===== config.mk =====
export PLATFORM = ihp-sg13g2
export DESIGN_NAME = uart_rx_frame_ctrl
export DESIGN_NICKNAME = d
export VERILOG_FILES = /design/src/rtl/uart_frame_pkg.sv /design/src/rtl/uart_frame_buf.sv /design/src/rtl/uart_rx_frame_ctrl.sv
export SDC_FILE = /design/constraint.sdc
export NUM_CORES = 1
export LEC_CHECK = 0
export ABC_AREA = 0
export BUFFER_PORTS_ARGS = -buffer_cell sg13g2_buf_2
export CAP_MARGIN = 20
export CORE_MARGIN = 22
export CORE_UTILIZATION = 60
export CTS_BUF_LIST = sg13g2_buf_16
export DETAILED_ROUTE_END_ITERATION = 16
export PLACE_DENSITY = 0.92
export RECOVER_POWER = 50
export SETUP_SLACK_MARGIN = 0.05
export SYNTH_ARGS = -nofsm -noshare
export SYNTH_HDL_FRONTEND = slang
export SYNTH_HIERARCHICAL = 1
export SYNTH_SLANG_ARGS = --single-unit

===== constraint.sdc =====
create_clock -name clk -period 2.1 [get_ports clk]
set_input_delay 0.42 -clock clk [delete_from_list [all_inputs] [get_ports clk]]
set_output_delay 0.42 -clock clk [all_outputs]
set_load 0.02 [all_outputs]

===== src/rtl/uart_frame_pkg.sv =====
// Shared definitions for the UART receive framing controller.
//   frame_state_e   : controller FSM states
//   SyncByteDefault : default frame start marker
//   chk_add         : one step of the 8-bit wrapping checksum
package uart_frame_pkg;

   typedef enum logic [2:0] {
      StHunt,
      StLen,
      StPayload,
      StCheck,
      StHold
   } frame_state_e;

   localparam logic [7:0] SyncByteDefault = 8'hA5;

   // Checksum is a plain modulo-256 sum; the carry is discarded on purpose.
   function automatic logic [7:0] chk_add(input logic [7:0] acc, input logic [7:0] data);
      return acc + data;
   endfunction

endpackage


===== src/rtl/uart_frame_buf.sv =====
// Payload buffer for the framing controller.
//   clk   : system clock
//   we    : write enable, one byte per asserted cycle
//   waddr : write index
//   wdata : write byte
//   raddr : read index
//   rdata : mem[raddr], combinational
// Contents are not reset; only entries written by the current frame are meaningful.
module uart_frame_buf #(
   parameter int unsigned DEPTH = 16
) (
   input  logic                       clk,
   input  logic                       we,
   input  logic [$clog2(DEPTH)-1:0]   waddr,
   input  logic [7:0]                 wdata,
   input  logic [$clog2(DEPTH)-1:0]   raddr,
   output logic [7:0]                 rdata
);

   logic [7:0] mem_q [DEPTH];

   always_ff @(posedge clk) begin
      if (we) begin
         mem_q[waddr] <= wdata;
      end
   end

   assign rdata = mem_q[raddr];

endmodule


===== src/rtl/uart_rx_frame_ctrl.sv =====
// Framing controller behind the UART receiver.
// Frames on the wire: SYNC, LEN, LEN payload bytes, CHK where CHK = LEN + sum(payload) mod 256.
//   clk, rst     : system clock, asynchronous active-high reset
//   rx_byte      : received byte, qualified by rx_valid
//   rx_valid     : single-cycle byte strobe
//   frame_valid  : a checked frame is held (level)
//   frame_len    : payload length of the held frame
//   frame_ack    : consumer releases the held frame
//   rd_addr      : payload read index
//   rd_data      : payload byte at rd_addr (combinational)
//   err_len      : pulse, LEN byte out of range
//   err_chk      : pulse, checksum mismatch
//   err_timeout  : pulse, inter-byte gap expired mid-frame
//   err_overrun  : pulse, byte dropped while a frame was held
module uart_rx_frame_ctrl
   import uart_frame_pkg::*;
#(
   parameter int unsigned MAX_LEN      = 16,
   parameter logic [7:0]  SYNC_BYTE    = SyncByteDefault,
   parameter int unsigned TIMEOUT_CLKS = 8680
) (
   input  logic                       clk,
   input  logic                       rst,
   input  logic [7:0]                 rx_byte,
   input  logic                       rx_valid,
   output logic                       frame_valid,
   output logic [$clog2(MAX_LEN):0]   frame_len,
   input  logic                       frame_ack,
   input  logic [$clog2(MAX_LEN)-1:0] rd_addr,
   output logic [7:0]                 rd_data,
   output logic                       err_len,
   output logic                       err_chk,
   output logic                       err_timeout,
   output logic                       err_overrun
);

   localparam int unsigned IdxW = $clog2(MAX_LEN);
   localparam int unsigned LenW = IdxW + 1;
   localparam int unsigned TmoW = $clog2(TIMEOUT_CLKS);

   frame_state_e    state_q;
   logic [LenW-1:0] len_q;
   logic [IdxW-1:0] idx_q;
   logic [7:0]      acc_q;
   logic [TmoW-1:0] tmo_q;

   logic len_ok;
   logic last_byte;
   logic tmo_hit;
   logic buf_we;

   // Nine-bit compare so MAX_LEN == 256 is representable.
   assign len_ok    = (rx_byte != 8'd0) && ({1'b0, rx_byte} <= 9'(MAX_LEN));
   assign last_byte = ({1'b0, idx_q} == (len_q - LenW'(1)));
   assign tmo_hit   = (tmo_q == TmoW'(TIMEOUT_CLKS - 1));
   assign buf_we    = (state_q == StPayload) && rx_valid;

   uart_frame_buf #(
      .DEPTH (MAX_LEN)
   ) u_frame_buf (
      .clk   (clk),
      .we    (buf_we),
      .waddr (idx_q),
      .wdata (rx_byte),
      .raddr (rd_addr),
      .rdata (rd_data)
   );

   always_ff @(posedge clk or posedge rst) begin
      if (rst) begin
         state_q     <= StHunt;
         len_q       <= '0;
         idx_q       <= '0;
         acc_q       <= '0;
         tmo_q       <= '0;
         frame_valid <= 1'b0;
         frame_len   <= '0;
         err_len     <= 1'b0;
         err_chk     <= 1'b0;
         err_timeout <= 1'b0;
         err_overrun <= 1'b0;
      end else begin
         err_len     <= 1'b0;
         err_chk     <= 1'b0;
         err_timeout <= 1'b0;
         err_overrun <= 1'b0;

         unique case (state_q)
            StHunt: begin
               if (rx_valid && (rx_byte == SYNC_BYTE)) begin
                  state_q <= StLen;
                  tmo_q   <= '0;
               end
            end

            StLen, StPayload, StCheck: begin
               if (!rx_valid) begin
                  // A byte in the expiry cycle takes priority, so only check here.
                  if (tmo_hit) begin
                     err_timeout <= 1'b1;
                     state_q     <= StHunt;
                  end else begin
                     tmo_q <= tmo_q + TmoW'(1);
                  end
               end else begin
                  tmo_q <= '0;
                  unique case (state_q)
                     StLen: begin
                        if (len_ok) begin
                           len_q   <= LenW'(rx_byte);
                           acc_q   <= rx_byte;
                           idx_q   <= '0;
                           state_q <= StPayload;
                        end else begin
                           err_len <= 1'b1;
                           state_q <= StHunt;
                        end
                     end
                     StPayload: begin
                        acc_q <= chk_add(acc_q, rx_byte);
                        idx_q <= idx_q + IdxW'(1);
                        if (last_byte) begin
                           state_q <= StCheck;
                        end
                     end
                     default: begin
                        if (rx_byte == acc_q) begin
                           frame_valid <= 1'b1;
                           frame_len   <= len_q;
                           state_q     <= StHold;
                        end else begin
                           err_chk <= 1'b1;
                           state_q <= StHunt;
                        end
                     end
                  endcase
               end
            end

            StHold: begin
               if (frame_ack) begin
                  frame_valid <= 1'b0;
                  frame_len   <= '0;
                  // Release and hunt in the same cycle so a SYNC riding on the ack is not lost.
                  if (rx_valid && (rx_byte == SYNC_BYTE)) begin
                     state_q <= StLen;
                     tmo_q   <= '0;
                  end else begin
                     state_q <= StHunt;
                  end
               end else if (rx_valid) begin
                  err_overrun <= 1'b1;
               end
            end

            default: begin
               state_q <= StHunt;
            end
         endcase
      end
   end

endmodule


# Word-level counts from Yosys, hierarchy flattened
# Memory sizes are Yosys's and may differ from the RTL's.
# Cells that the tools add are included.
[word_totals] word_cells=94 inputBits=16 memories=1 output_inout_bits=18 register_bits=44 mem_bits_rw=128
[classes] reduce_logical=15 mux=45 magnitude_cmp=1 add_sub_neg=4 eq_ne=17
[memory_table] memory="u_frame_buf.mem_q" words=16 width=8 rd=1 rd_ports_with_merged_regs=0 write_ports=1 line="uart_frame_buf.sv:20" rtl="logic [7:0] mem_q [DEPTH];"
[ops] cell="$mux W14" n=4
[ops] cell="$pmux W14 S3" n=1
[ops] cell="$mux W1" n=21
[ops] cell="$mux W5" n=4
[ops] cell="$mux W3" n=6
[ops] cell="$pmux W8 S2" n=1
[ops] cell="$add A14 B1 Y14 const B" n=1
[ops] cell="$eq A14 B14 Y1 const B" n=1
[ops] cell="$ne A2 B2 Y1 const B" n=6
[ops] cell="$reduce_and A4 Y1" n=3
[ops] cell="$pmux W5 S2" n=1
[ops] cell="$pmux W3 S3" n=1
[ops] cell="$add A8 B8 Y8" n=1
[ops] cell="$eq A8 B8 Y1" n=1
[ops] cell="$eq A8 B8 Y1 const B" n=1
[ops] cell="$le A8 B5 Y1 const B" n=1
[ops] cell="$mux W8" n=1
[ops] cell="$pmux W4 S2" n=1
[ops] cell="$reduce_bool A8 Y1" n=1
[ops] cell="$eq A3 B2 Y1 const B" n=2
[ops] cell="$ne A3 B3 Y1 const B" n=2
[ops] cell="$pmux W3 S2" n=1
[ops] cell="$eq A4 B5 Y1" n=1
[ops] cell="$reduce_and A5 Y1" n=1
[ops] cell="15 further kinds" n=18

# Logic depth before layout (Yosys ltp)
# Gate-level depths: netlist (run 1).
[logic_depth] depth_word=6 ltp_mapped=9

# By module
# The synthesis (run 1) kept the hierarchy.
[by_module_without_submodules] module="uart_frame_buf" cells_per_inst=386 instances=1 seq_area_each_um2=6270.6 area_each_um2=10918.5
[by_module_without_submodules] module="uart_rx_frame_ctrl" cells_per_inst=322 instances=1 seq_area_each_um2=2155.5 area_each_um2=4889.7

# Worst setup path after synthesis (run 1)
# OpenSTA, ideal clock, no wires.
[synth_path] path_type="input to register" startpoint="in rx_byte[1]" endpoint="reg acc_q[5]" n_path_buf=1 setup_slack_ps=500 path_stages=8 t_arrival_ps=1476 setup_ps=124 path_cell_list="buf_8 > a22oi_1 > nor2_2 > a221oi_1 > nand2_2 > and3_1 > mux2_1 > or4_1"
[synth_via] elab_chain_cells=4 word_cells_on_any_way=7
[synth_rtl] element="start: declaration" line="uart_rx_frame_ctrl.sv:24" rtl="input logic [7:0] rx_byte,"
[synth_rtl] element="$le A8 B5 Y1 or $reduce_bool A8 Y1 (tied branches)" line="uart_rx_frame_ctrl.sv:53" rtl="assign len_ok = (rx_byte != 8'd0) && ({1'b0, rx_byte} <= 9'(MAX_LEN));"
[synth_rtl] element="$logic_and A1 B1 Y1" line="uart_rx_frame_ctrl.sv:53"
[synth_rtl] element="$ne A2 B2 Y1 (no source line)"
[synth_rtl] element="$reduce_and A4 Y1 (no source line)"
[synth_rtl] element="end signal: assignment" line="uart_rx_frame_ctrl.sv:111" rtl="acc_q <= rx_byte;"
[synth_rtl] element="end signal: assignment" line="uart_rx_frame_ctrl.sv:120" rtl="acc_q <= chk_add(acc_q, rx_byte);"
[synth_rtl] element="end: declaration" line="uart_rx_frame_ctrl.sv:44" rtl="logic [7:0] acc_q;"
# Several ways; a longest one is shown, not always the timed one.
# A chain may end at the register's enable or synchronous reset.

# Final worst setup path (run 1)
[layout_path] startpoint="in rd_addr[0]" endpoint="out rd_data[4]"
[layout_via] elab_chain_cells=1
[layout_rtl] element="start: declaration" line="uart_rx_frame_ctrl.sv:29" rtl="input logic [$clog2(MAX_LEN)-1:0] rd_addr,"
[layout_rtl] element="$mem_v2 Z16 W8"
[layout_rtl] element="end: declaration" line="uart_rx_frame_ctrl.sv:30" rtl="output logic [7:0] rd_data,"
# Every way passes these cells.

==> results.yml, run 1 <==
synthesis:
  netlist_instances: 708
  ys_ff_latch: 172
  ys_warn_count: 4
  yosys-top-cells-count: "dfrbpq_1, mux2_1, nand2_1, nor2_1, mux4_1"
  netlist_area_um2: 15800
  netlist.area_leader.share_pct: 53.3
  yosys.cell_count.top_type: "dfrbpq_1"
  yosysUniqueCellTypes: 40
  ys.flop_type: "dfrbpq_1"
  synth_largest_area_cell: "dfrbpq_1"
  yosys-top-cells-area: "dfrbpq_1, mux2_1, mux4_1"
  seq_area_frac_synth_pct: 53.3
  syn_avg_cell_area_um2: 22.3
setup_path:
  worstPathArrival_ns: 1.48
  crit_start: "rd_addr[0]"
  critPathLaunchType: "primary input"
  r2r_start: "state_q[0]"
  cp.required_ns: 1.68
  critPathKind: "in -> out"
  path_max_fanout: 7
  worstSetupEndpointType: "primary output"
power_and_ir_drop:
  p_total_mw: 10.5
  pwr-share-clk_pct: 44.7
  power_frac_seq_pct: 47.0
  p_sw_mw: 1.93
  power_density_nw_per_um2: 548
  p_int_mw: 8.53
  ir_drop_mv: 7.98
  p_sw_share_pct: 18.5
  p_leak_nw: 580
  p_comb_share_pct: 8.3
global_routing:
  grt_first_pass_wirelength_mm: 45.3
  antenna_found_initial: 0
  grt_max_degree: 17
  grt_remaining_overflow: 0
  grt_pass1_vias: 6382
  track_usage_pct: 9.37
die:
  io_pins: 34
  core_area_um2: 25800
  num_rows: 42
  initial_core_util_pct: 61.4
  tapCellCount: 0
  die_area_um2: 42600
  die_y_um: 206
  die_w_um: 206
route:
  routed_wl_mm: 29.3
  vias: 6107
  final_antenna_net_count: 0
  viasPerCell: 6.48
  drt_iter0_drc: 360
  first_pass_iters: 5
  drt_drc_violations_left: 0
  wl_per_cell_um: 31.1
placed_design:
  io_buffers: 33
  hpwl_mm: 19.7
  dp_cells: 882
  placed_cell_area_um2: 16900
  pre_cts_ws_ns: 0.187
  gp_congestion: 0.514
cells_and_area:
  stdcell_area_um2: 19100
  final_util_pct: 74.1
  diodes: 0
  finalNetCount: 949
  layout.cells.non_filler: 943
  area_growth_syn_to_layout_pct: 20.7
  drive_gt1_share_pct: 9.86
timing:
  worst_slack_ns: 0.195
  finalHoldViolCount: 0
  fin_crit_ns: 1.90
  max_freq_mhz: 525
  final_max_slew_viol_count: 0
  rsz0062_at_grt: "false"
  setup_viol: 0
  drv_fanout: 1
  worst_slew_pin_slew_ns: 0.480
  skew_ns: 0.00629
  fin_crit_sh_pct: 90.7
  slew_headroom_pct: 80.8
  tns_ns: 0
  hold-worst-slack_ns: 0.290
clock_network:
  clkTransAtPathRegs_ns: 0.02
  cts_hold_buf: 0
  h-tree-depth: 5
  post_cts_resized: 0
  cts_root_buf: "buf_16"
  cts_tree: "built"
  clock_path_buffers: 3
  cts_made_buffers: 49
  worstSkewPairLatency_ns: 0.29
  cts_setup_buffers: 0
  cts_sinks: 172
worst_hold_path:
  hp-class: "reg -> reg"
  hold_start: "frame_len[2]"
status:
  outcome: "finished with violations"
  failed_checks: "max-fanout violations"
flow_run:
  max-cap-violations: 0
## flip-flops by register name, summed over array words and instances (netlist names), 3 cells and up
| register | cells |
|---|---|
| u_frame_buf/mem_q | 128 |
| tmo_q | 14 |
| acc_q | 8 |
| frame_len | 5 |
| len_q | 5 |
| idx_q | 4 |
| state_q | 3 |
## cells by family (layout without fill, tap and decap cells)
kind of cell	Yosys count	after routing	share of synthesized area, %
AO/OA/AOI/OAI	80	80	5.18
XOR/XNOR	23	23	2.11
buffers and inverters	78	186	5.41
flip-flops	172	172	53.3
multiplexers	166	166	23.2
other	1	128	0.0459
AND/OR/NAND/NOR	188	188	10.8
## power groups by stage
stage               Clock, mW  Sequential [mW]  Combinational, mW
finish                   4.67             4.91              0.871
global placement            0             4.92              0.820
detailed placement          0             4.93              0.847
CTS                      4.69             4.91              0.860
floorplan                   0             4.89              0.704
global route             4.83             4.93              0.951
## worst max-delay path: stages
cell and delay [ns]:
buf_2 0.12, buf_8 0.13, buf_1 0.17, mux4_1 0.28, a22oi_1 0.13, nand2_1 0.10, buf_2 0.12
## final timing paths
kind	cells after the start	end	slack, ns
min in group asynchronous	2	frame_len[4]	0.43
max	7	rd_data[4]	0.20
min reg2reg	2	frame_len[2]	0.29
max reg2reg	6	u_frame_buf/mem_q[3][6]	0.31
min	2	frame_len[2]	0.29
max in group asynchronous	4	len_q[1]	1.07
## cell usage in the layout, fill, tap and decap left out, types with 5 or more instances in the layout
| cell | netlist | final |
|---|---|---|
| nor2b_1 | 5 | 5 |
| dfrbpq_1 | 172 | 172 |
| and2_1 | 15 | 15 |
| nor2_1 | 39 | 40 |
| inv_1 | 22 | 34 |
| xor2_1 | 9 | 9 |
| nand2_1 | 39 | 39 |
| mux2_2 | 8 | 8 |
| mux2_1 | 126 | 126 |
| nand4_1 | 11 | 11 |
| a21oi_1 | 19 | 20 |
| xnor2_1 | 14 | 14 |
| o21ai_1 | 29 | 29 |
| buf_1 | 23 | 77 |
| mux4_1 | 32 | 32 |
| tiehi | 1 | 128 |
| a221oi_1 | 7 | 7 |
| nor4_1 | 7 | 8 |
| buf_16 | 0 | 49 |
| a22oi_1 | 20 | 20 |
| nor3_1 | 14 | 15 |
| nand2b_1 | 9 | 10 |
| nand3_1 | 18 | 18 |
| or2_1 | 7 | 7 |
| buf_2 | 7 | 22 |
## layout make-up
class / count / area, um2
inverter: 22 / 120
timing repair buffer: 103 / 835
tie: 128 / 929
fill: 954 / 6670
clock inverter: 12 / 65.3
clock buffer: 49 / 2220
multi-input combinational: 457 / 6490
sequential: 172 / 8430
## per-layer routing
layer | GRT usage [%] | vias up | wire (um)
Metal4 | 0.314 | 0 | 1080
Metal3 | 14.3 | 167 | 12400
Metal2 | 24.0 | 2897 | 15800
Metal1 | - | 3043 | -
Metal5 | 0 | - | 0
Power figures use the tool's default switching activity.
==> run 2: changes to the inputs <==
CTS_BUF_LIST = sg13g2_buf_2 sg13g2_buf_4 sg13g2_buf_8   (was sg13g2_buf_16)
==> run 2 against run 1 <==
  * Global-route usage down 0.54 points
  * Combinational power decreased by 1%
  * Cell count unchanged
  * The run still ends with max-fanout violations unresolved
==> results.yml, run 2 (synthesized netlist as in run 1, its figures left out) <==
status:
  outcome: "finished with violations"
  failed_checks: "max-fanout violations"
route:
  drt_iter0_drc: 343
  metal2_length_mm: 14.2
  top_layer: "Metal5"
  viasPerCell: 6.35
  drt_drc_violations_left: 0
  wl_metal3_mm: 12.2
  metal4_length_mm: 1.16
  routed_wl_mm: 27.6
  first_pass_iters: 4
  final_antenna_net_count: 0
  wl_per_cell_um: 29.3
  vias: 5992
timing:
  slew_headroom_pct: 82.0
  skew_ns: 0.00786
  worst_slew_pin_slew_ns: 0.450
  final_max_slew_viol_count: 0
  finalHoldViolCount: 0
  fin_crit_sh_pct: 90.4
  drv_fanout: 1
  setup_viol: 0
  worst_slack_ns: 0.202
  rsz0062_at_grt: "false"
  fin_crit_ns: 1.90
  max_freq_mhz: 527
  tns_ns: 0
die:
  die_y_um: 206
  core_area_um2: 25800
  initial_core_util_pct: 61.4
  num_rows: 42
  die_area_um2: 42600
  tapCellCount: 0
  io_pins: 34
  die_w_um: 206
setup_path:
  worstPathArrival_ns: 1.48
  path_max_fanout: 8
  critPathKind: "in -> out"
  cp.required_ns: 1.68
  worstSetupEndpointType: "primary output"
  critPathLaunchType: "primary input"
cells_and_area:
  final_cell_mix: "dfrbpq_1, tiehi, mux2_1, buf_1, buf_8"
  largest_reg_flops: 128
  final_common_cell: "dfrbpq_1"
  reg.largest.list: "u_frame_buf/mem_q x128, tmo_q x14, acc_q x8"
  finalNetCount: 949
  diodes: 0
  area_growth_syn_to_layout_pct: 14.0
  largest-register: "u_frame_buf/mem_q"
  drive_gt1_share_pct: 9.97
  layout.cells.non_filler: 943
  fillCellCount: 1082
  stdcell_area_um2: 18000
global_routing:
  antenna_found_initial: 0
  grt_first_pass_wirelength_mm: 43.1
  grt_remaining_overflow: 0
  grt_max_degree: 17
  grt_pass1_vias: 6257
  track_usage_pct: 8.82
flow_run:
  max-cap-violations: 0
clock_network:
  h-tree-depth: 5
  cts_root_buf: "buf_8"
  cts_made_buffers: 49
  clock_path_buffers: 3
  cts_hold_buf: 0
  cts_setup_buffers: 0
  cts_sinks: 172
  cts_tree: "built"
  clkTransAtPathRegs_ns: 0.03
  worstSkewPairLatency_ns: 0.31
  post_cts_resized: 0
placed_design:
  placed_cell_area_um2: 16900
  io_buffers: 33
  dp_cells: 882
  pre_cts_ws_ns: 0.187
  hpwl_mm: 19.7
  gp_congestion: 0.514
power_and_ir_drop:
  p_leak_nw: 604
  ir_drop_mv: 6.38
  power_density_nw_per_um2: 470
  p_total_mw: 8.47
worst_hold_path:
  hp-class: "in -> reg"
[run 2: changes by cell type in the layout (fill, tap and decap cells not counted)]
| cell | before | now |
|---|---|---|
| buf_16 | 49 | 0 |
| buf_8 | 2 | 51 |
| nor3_1 | 15 | 14 |
| nor3_2 | 2 | 3 |
[run 2: critical path, cell delays in order]
cell     delay [ns]
buf_2          0.12
buf_1          0.29
mux4_1         0.32
a22oi_1        0.11
nand2_1        0.09
buf_2          0.12
[run 2: report_power, final]
part / switching, mW / internal, mW
registers: 0.152 / 4.75
clock network: 0.985 / 1.72
logic: 0.481 / 0.381
[run 2: final cells by class]
type / count / area [um2] / area share, %
tie: 128 / 929 / 5.15
sequential: 172 / 8430 / 46.7
inverter: 22 / 120 / 0.664
timing repair buffer: 103 / 835 / 4.63
multi-input combinational: 457 / 6500 / 36.0
clock buffer: 49 / 1160 / 6.41
clock inverter: 12 / 65.3 / 0.362
[run 2: per-layer routing]
metal	up-vias	GRT usage, %
Metal1	3049	-
Metal4	2	0
Metal2	2798	22.4
Metal3	143	13.8
Metal5	-	0
[run 2: final timing paths]
path                                    from                       to  slack, ns  cells past startpoint
max in group asynchronous                rst                 acc_q[2]       1.14                      4
min in group asynchronous                rst              frame_valid       0.40                      2
worst min register to register  frame_len[2]             frame_len[2]       0.30                      2
worst max register to register    state_q[0]  u_frame_buf/mem_q[9][4]       0.38                      6
worst max-delay path              rd_addr[0]               rd_data[2]       0.20                      6
worst min-delay path               frame_ack              err_overrun       0.28                      2
[run 2: per-stage QoR]
| stage | util (%) | hold WS [ns] |
|---|---|---|
| CTS | 70.2 | 0.273 |
| finish | 70.0 | 0.285 |
| global placement | 65.5 | 0.278 |
| detailed placement | 65.5 | 0.283 |
| floorplan | - | 0.273 |
| global route | 70.0 | 0.277 |
==> run 3: changes to the inputs <==
CORE_MARGIN = unset   (was 22)
CTS_BUF_LIST = unset   (was sg13g2_buf_2 sg13g2_buf_4 sg13g2_buf_8)
clock period = 2 ns   (was 2.1 ns; I/O delays follow)
==> run 3 against run 2 <==
  * Clock power grew 31%
  * Final area is 2.8% higher
  * Die area down 8.5%
  * Sequential cell count unchanged
  * Total power is 14% higher
  * Wire length rose by 7.0%
  * Global-route usage grew 1.6 points
  * Via count rose by 3.8%
  * The run still ends with max-fanout violations unresolved
==> results.yml, run 3 (synthesized netlist as in run 1, its figures left out) <==
cells_and_area:
  seq_area_um2: 8430
  final_cell_mix: "dfrbpq_1, tiehi, mux2_1, buf_1, nor2_1"
  multi_input_area_um2: 6490
  fillCellCount: 977
  drive_gt1_share_pct: 11.0
  largest-register: "u_frame_buf/mem_q"
  reg.largest.list: "u_frame_buf/mem_q x128, tmo_q x14, acc_q x8"
  diodes: 0
  largest_reg_flops: 128
  final_common_cell: "dfrbpq_1"
  area_growth_syn_to_layout_pct: 17.2
  finalNetCount: 961
route:
  final_antenna_net_count: 0
  viasPerCell: 6.51
  vias: 6218
  drt_iter0_drc: 508
  first_pass_iters: 5
  drt_drc_violations_left: 0
  wl_per_cell_um: 31.0
  routed_wl_mm: 29.6
clock_network:
  cts_sinks: 172
  clock_path_buffers: 3
  cts_hold_buf: 0
  cts_setup_buffers: 0
  cts_made_buffers: 49
  cts_root_buf: "buf_8"
  worstSkewPairLatency_ns: 0.37
  post_cts_resized: 1
  h-tree-depth: 5
  cts_tree: "built"
  clkTransAtPathRegs_ns: 0.03
setup_path:
  max_stage_delay_ns: 0.29
  slowest_stage: "mux4_1"
  critical_path.most_common_cell: "buf_2"
  crit_cells: 7
  cp.required_ns: 1.60
  cpLargestDelayFamily: "buffers and inverters"
  worstPathArrival_ns: 1.49
  path_max_fanout: 8
  r2r-end: "u_frame_buf/mem_q[5][1]"
  critPathKind: "in -> out"
  rrSetupSlack_ns: 0.23
  critPathLaunchType: "primary input"
  worstSetupEndpointType: "primary output"
  crit_chain: "buf_2, buf_4, buf_2, mux4_1, a22oi_1, nand2_1, buf_2"
  cp-endpoint: "rd_data[4]"
  reg2reg_depth: 6
  crit_start: "rd_addr[2]"
  path_buf_inv: 4
  r2r_start: "state_q[0]"
global_routing:
  antenna_found_initial: 0
  grt_pass1_vias: 6263
  grt_max_degree: 17
  grt_remaining_overflow: 0
  track_usage_pct: 10.4
  grt_first_pass_wirelength_mm: 46.0
placed_design:
  io_buffers: 33
  hpwl_mm: 20.0
  gp_congestion: 0.479
status:
  outcome: "finished with violations"
  failed_checks: "max-fanout violations"
power_and_ir_drop:
  power_density_nw_per_um2: 519
  p_int_mw: 7.79
  ir_drop_mv: 5.92
  p_leak_nw: 595
  power_frac_seq_pct: 53.5
  pwr-share-clk_pct: 36.8
  p_total_mw: 9.62
  p_sw_mw: 1.84
  p_sw_share_pct: 19.1
  p_comb_share_pct: 9.7
die:
  initial_core_util_pct: 61.6
  die_area_um2: 38900
  num_rows: 42
  die_w_um: 197
  tapCellCount: 0
  core_area_um2: 25700
  die_y_um: 197
  io_pins: 34
worst_hold_path:
  whs_path_depth: 2
  hp-class: "in -> reg"
timing:
  final_max_slew_viol_count: 0
  fin_crit_ns: 1.89
  rsz0062_at_grt: "false"
  setup_viol: 0
  hold-worst-slack_ns: 0.184
  skew_ns: 0.00958
  worst_slew_pin_slew_ns: 0.351
  max_freq_mhz: 528
  fin_crit_sh_pct: 94.7
  drv_fanout: 1
  slew_headroom_pct: 86.0
  finalHoldViolCount: 0
flow_run:
  max-cap-violations: 0
run 3: power by group through the flow:
stage               clock network (mW)  registers (mW)  logic (mW)
floorplan                            0            5.14       0.739
global placement                     0            5.17       0.868
detailed placement                   0            5.18       0.908
CTS                               3.56            5.14       0.921
global route                      3.72            5.17        1.02
finish                            3.54            5.14       0.936
run 3: final cells by class:
type,count,share of cell area [%]
repair buffers,115,5.38
inverters,22,0.646
clock buffers,49,8.12
multi-input cells,457,35.0
clock inverters,12,0.352
flip-flops and latches,172,45.5
tie cells,128,5.01
run 3: stage by stage:
step                std cells  setup slack (ns)  TNS [ns]  util (%)  area (um2)
detailed placement        894           -0.0252   -0.0466      66.3       17000
global placement          892             0.162         0      66.2       17000
floorplan                 835             0.420         0         -       16700
CTS                       955             0.113         0      72.4       18600
finish                    955             0.107         0      72.2       18500
global route              955            0.0632         0      72.2       18500
run 3: worst register-to-register path, delay by kind of cell (launching register included):
| family | cells | stage delay, ns |
|---|---|---|
| flip-flops | 1 | 0.22 |
| multiplexers | 1 | 0.25 |
| AND/OR/NAND/NOR | 4 | 0.89 |
| buffers and inverters | 1 | 0.28 |
run 3: worst min-delay path by stage:
stage	startpoint	slack, ns	to
finish	frame_ack	0.18	err_overrun
global route	frame_ack	0.17	err_overrun
CTS	frame_ack	0.17	err_overrun
detailed placement	frame_len[2]	0.29	frame_len[2]
global placement	frame_valid	0.28	frame_valid
floorplan	len_q[4]	0.27	len_q[4]
run 3: metal layers:
| metal | global-route usage, % | up-vias | routed length (um) | share of wire (%) |
|---|---|---|---|---|
| Metal1 | - | 3063 | - | - |
| Metal2 | 28.2 | 2876 | 16300 | 55 |
| Metal3 | 14.8 | 266 | 11800 | 40 |
| Metal4 | 0.239 | 13 | 1410 | 4.7 |
| Metal5 | 0 | - | 58 | 0.20 |
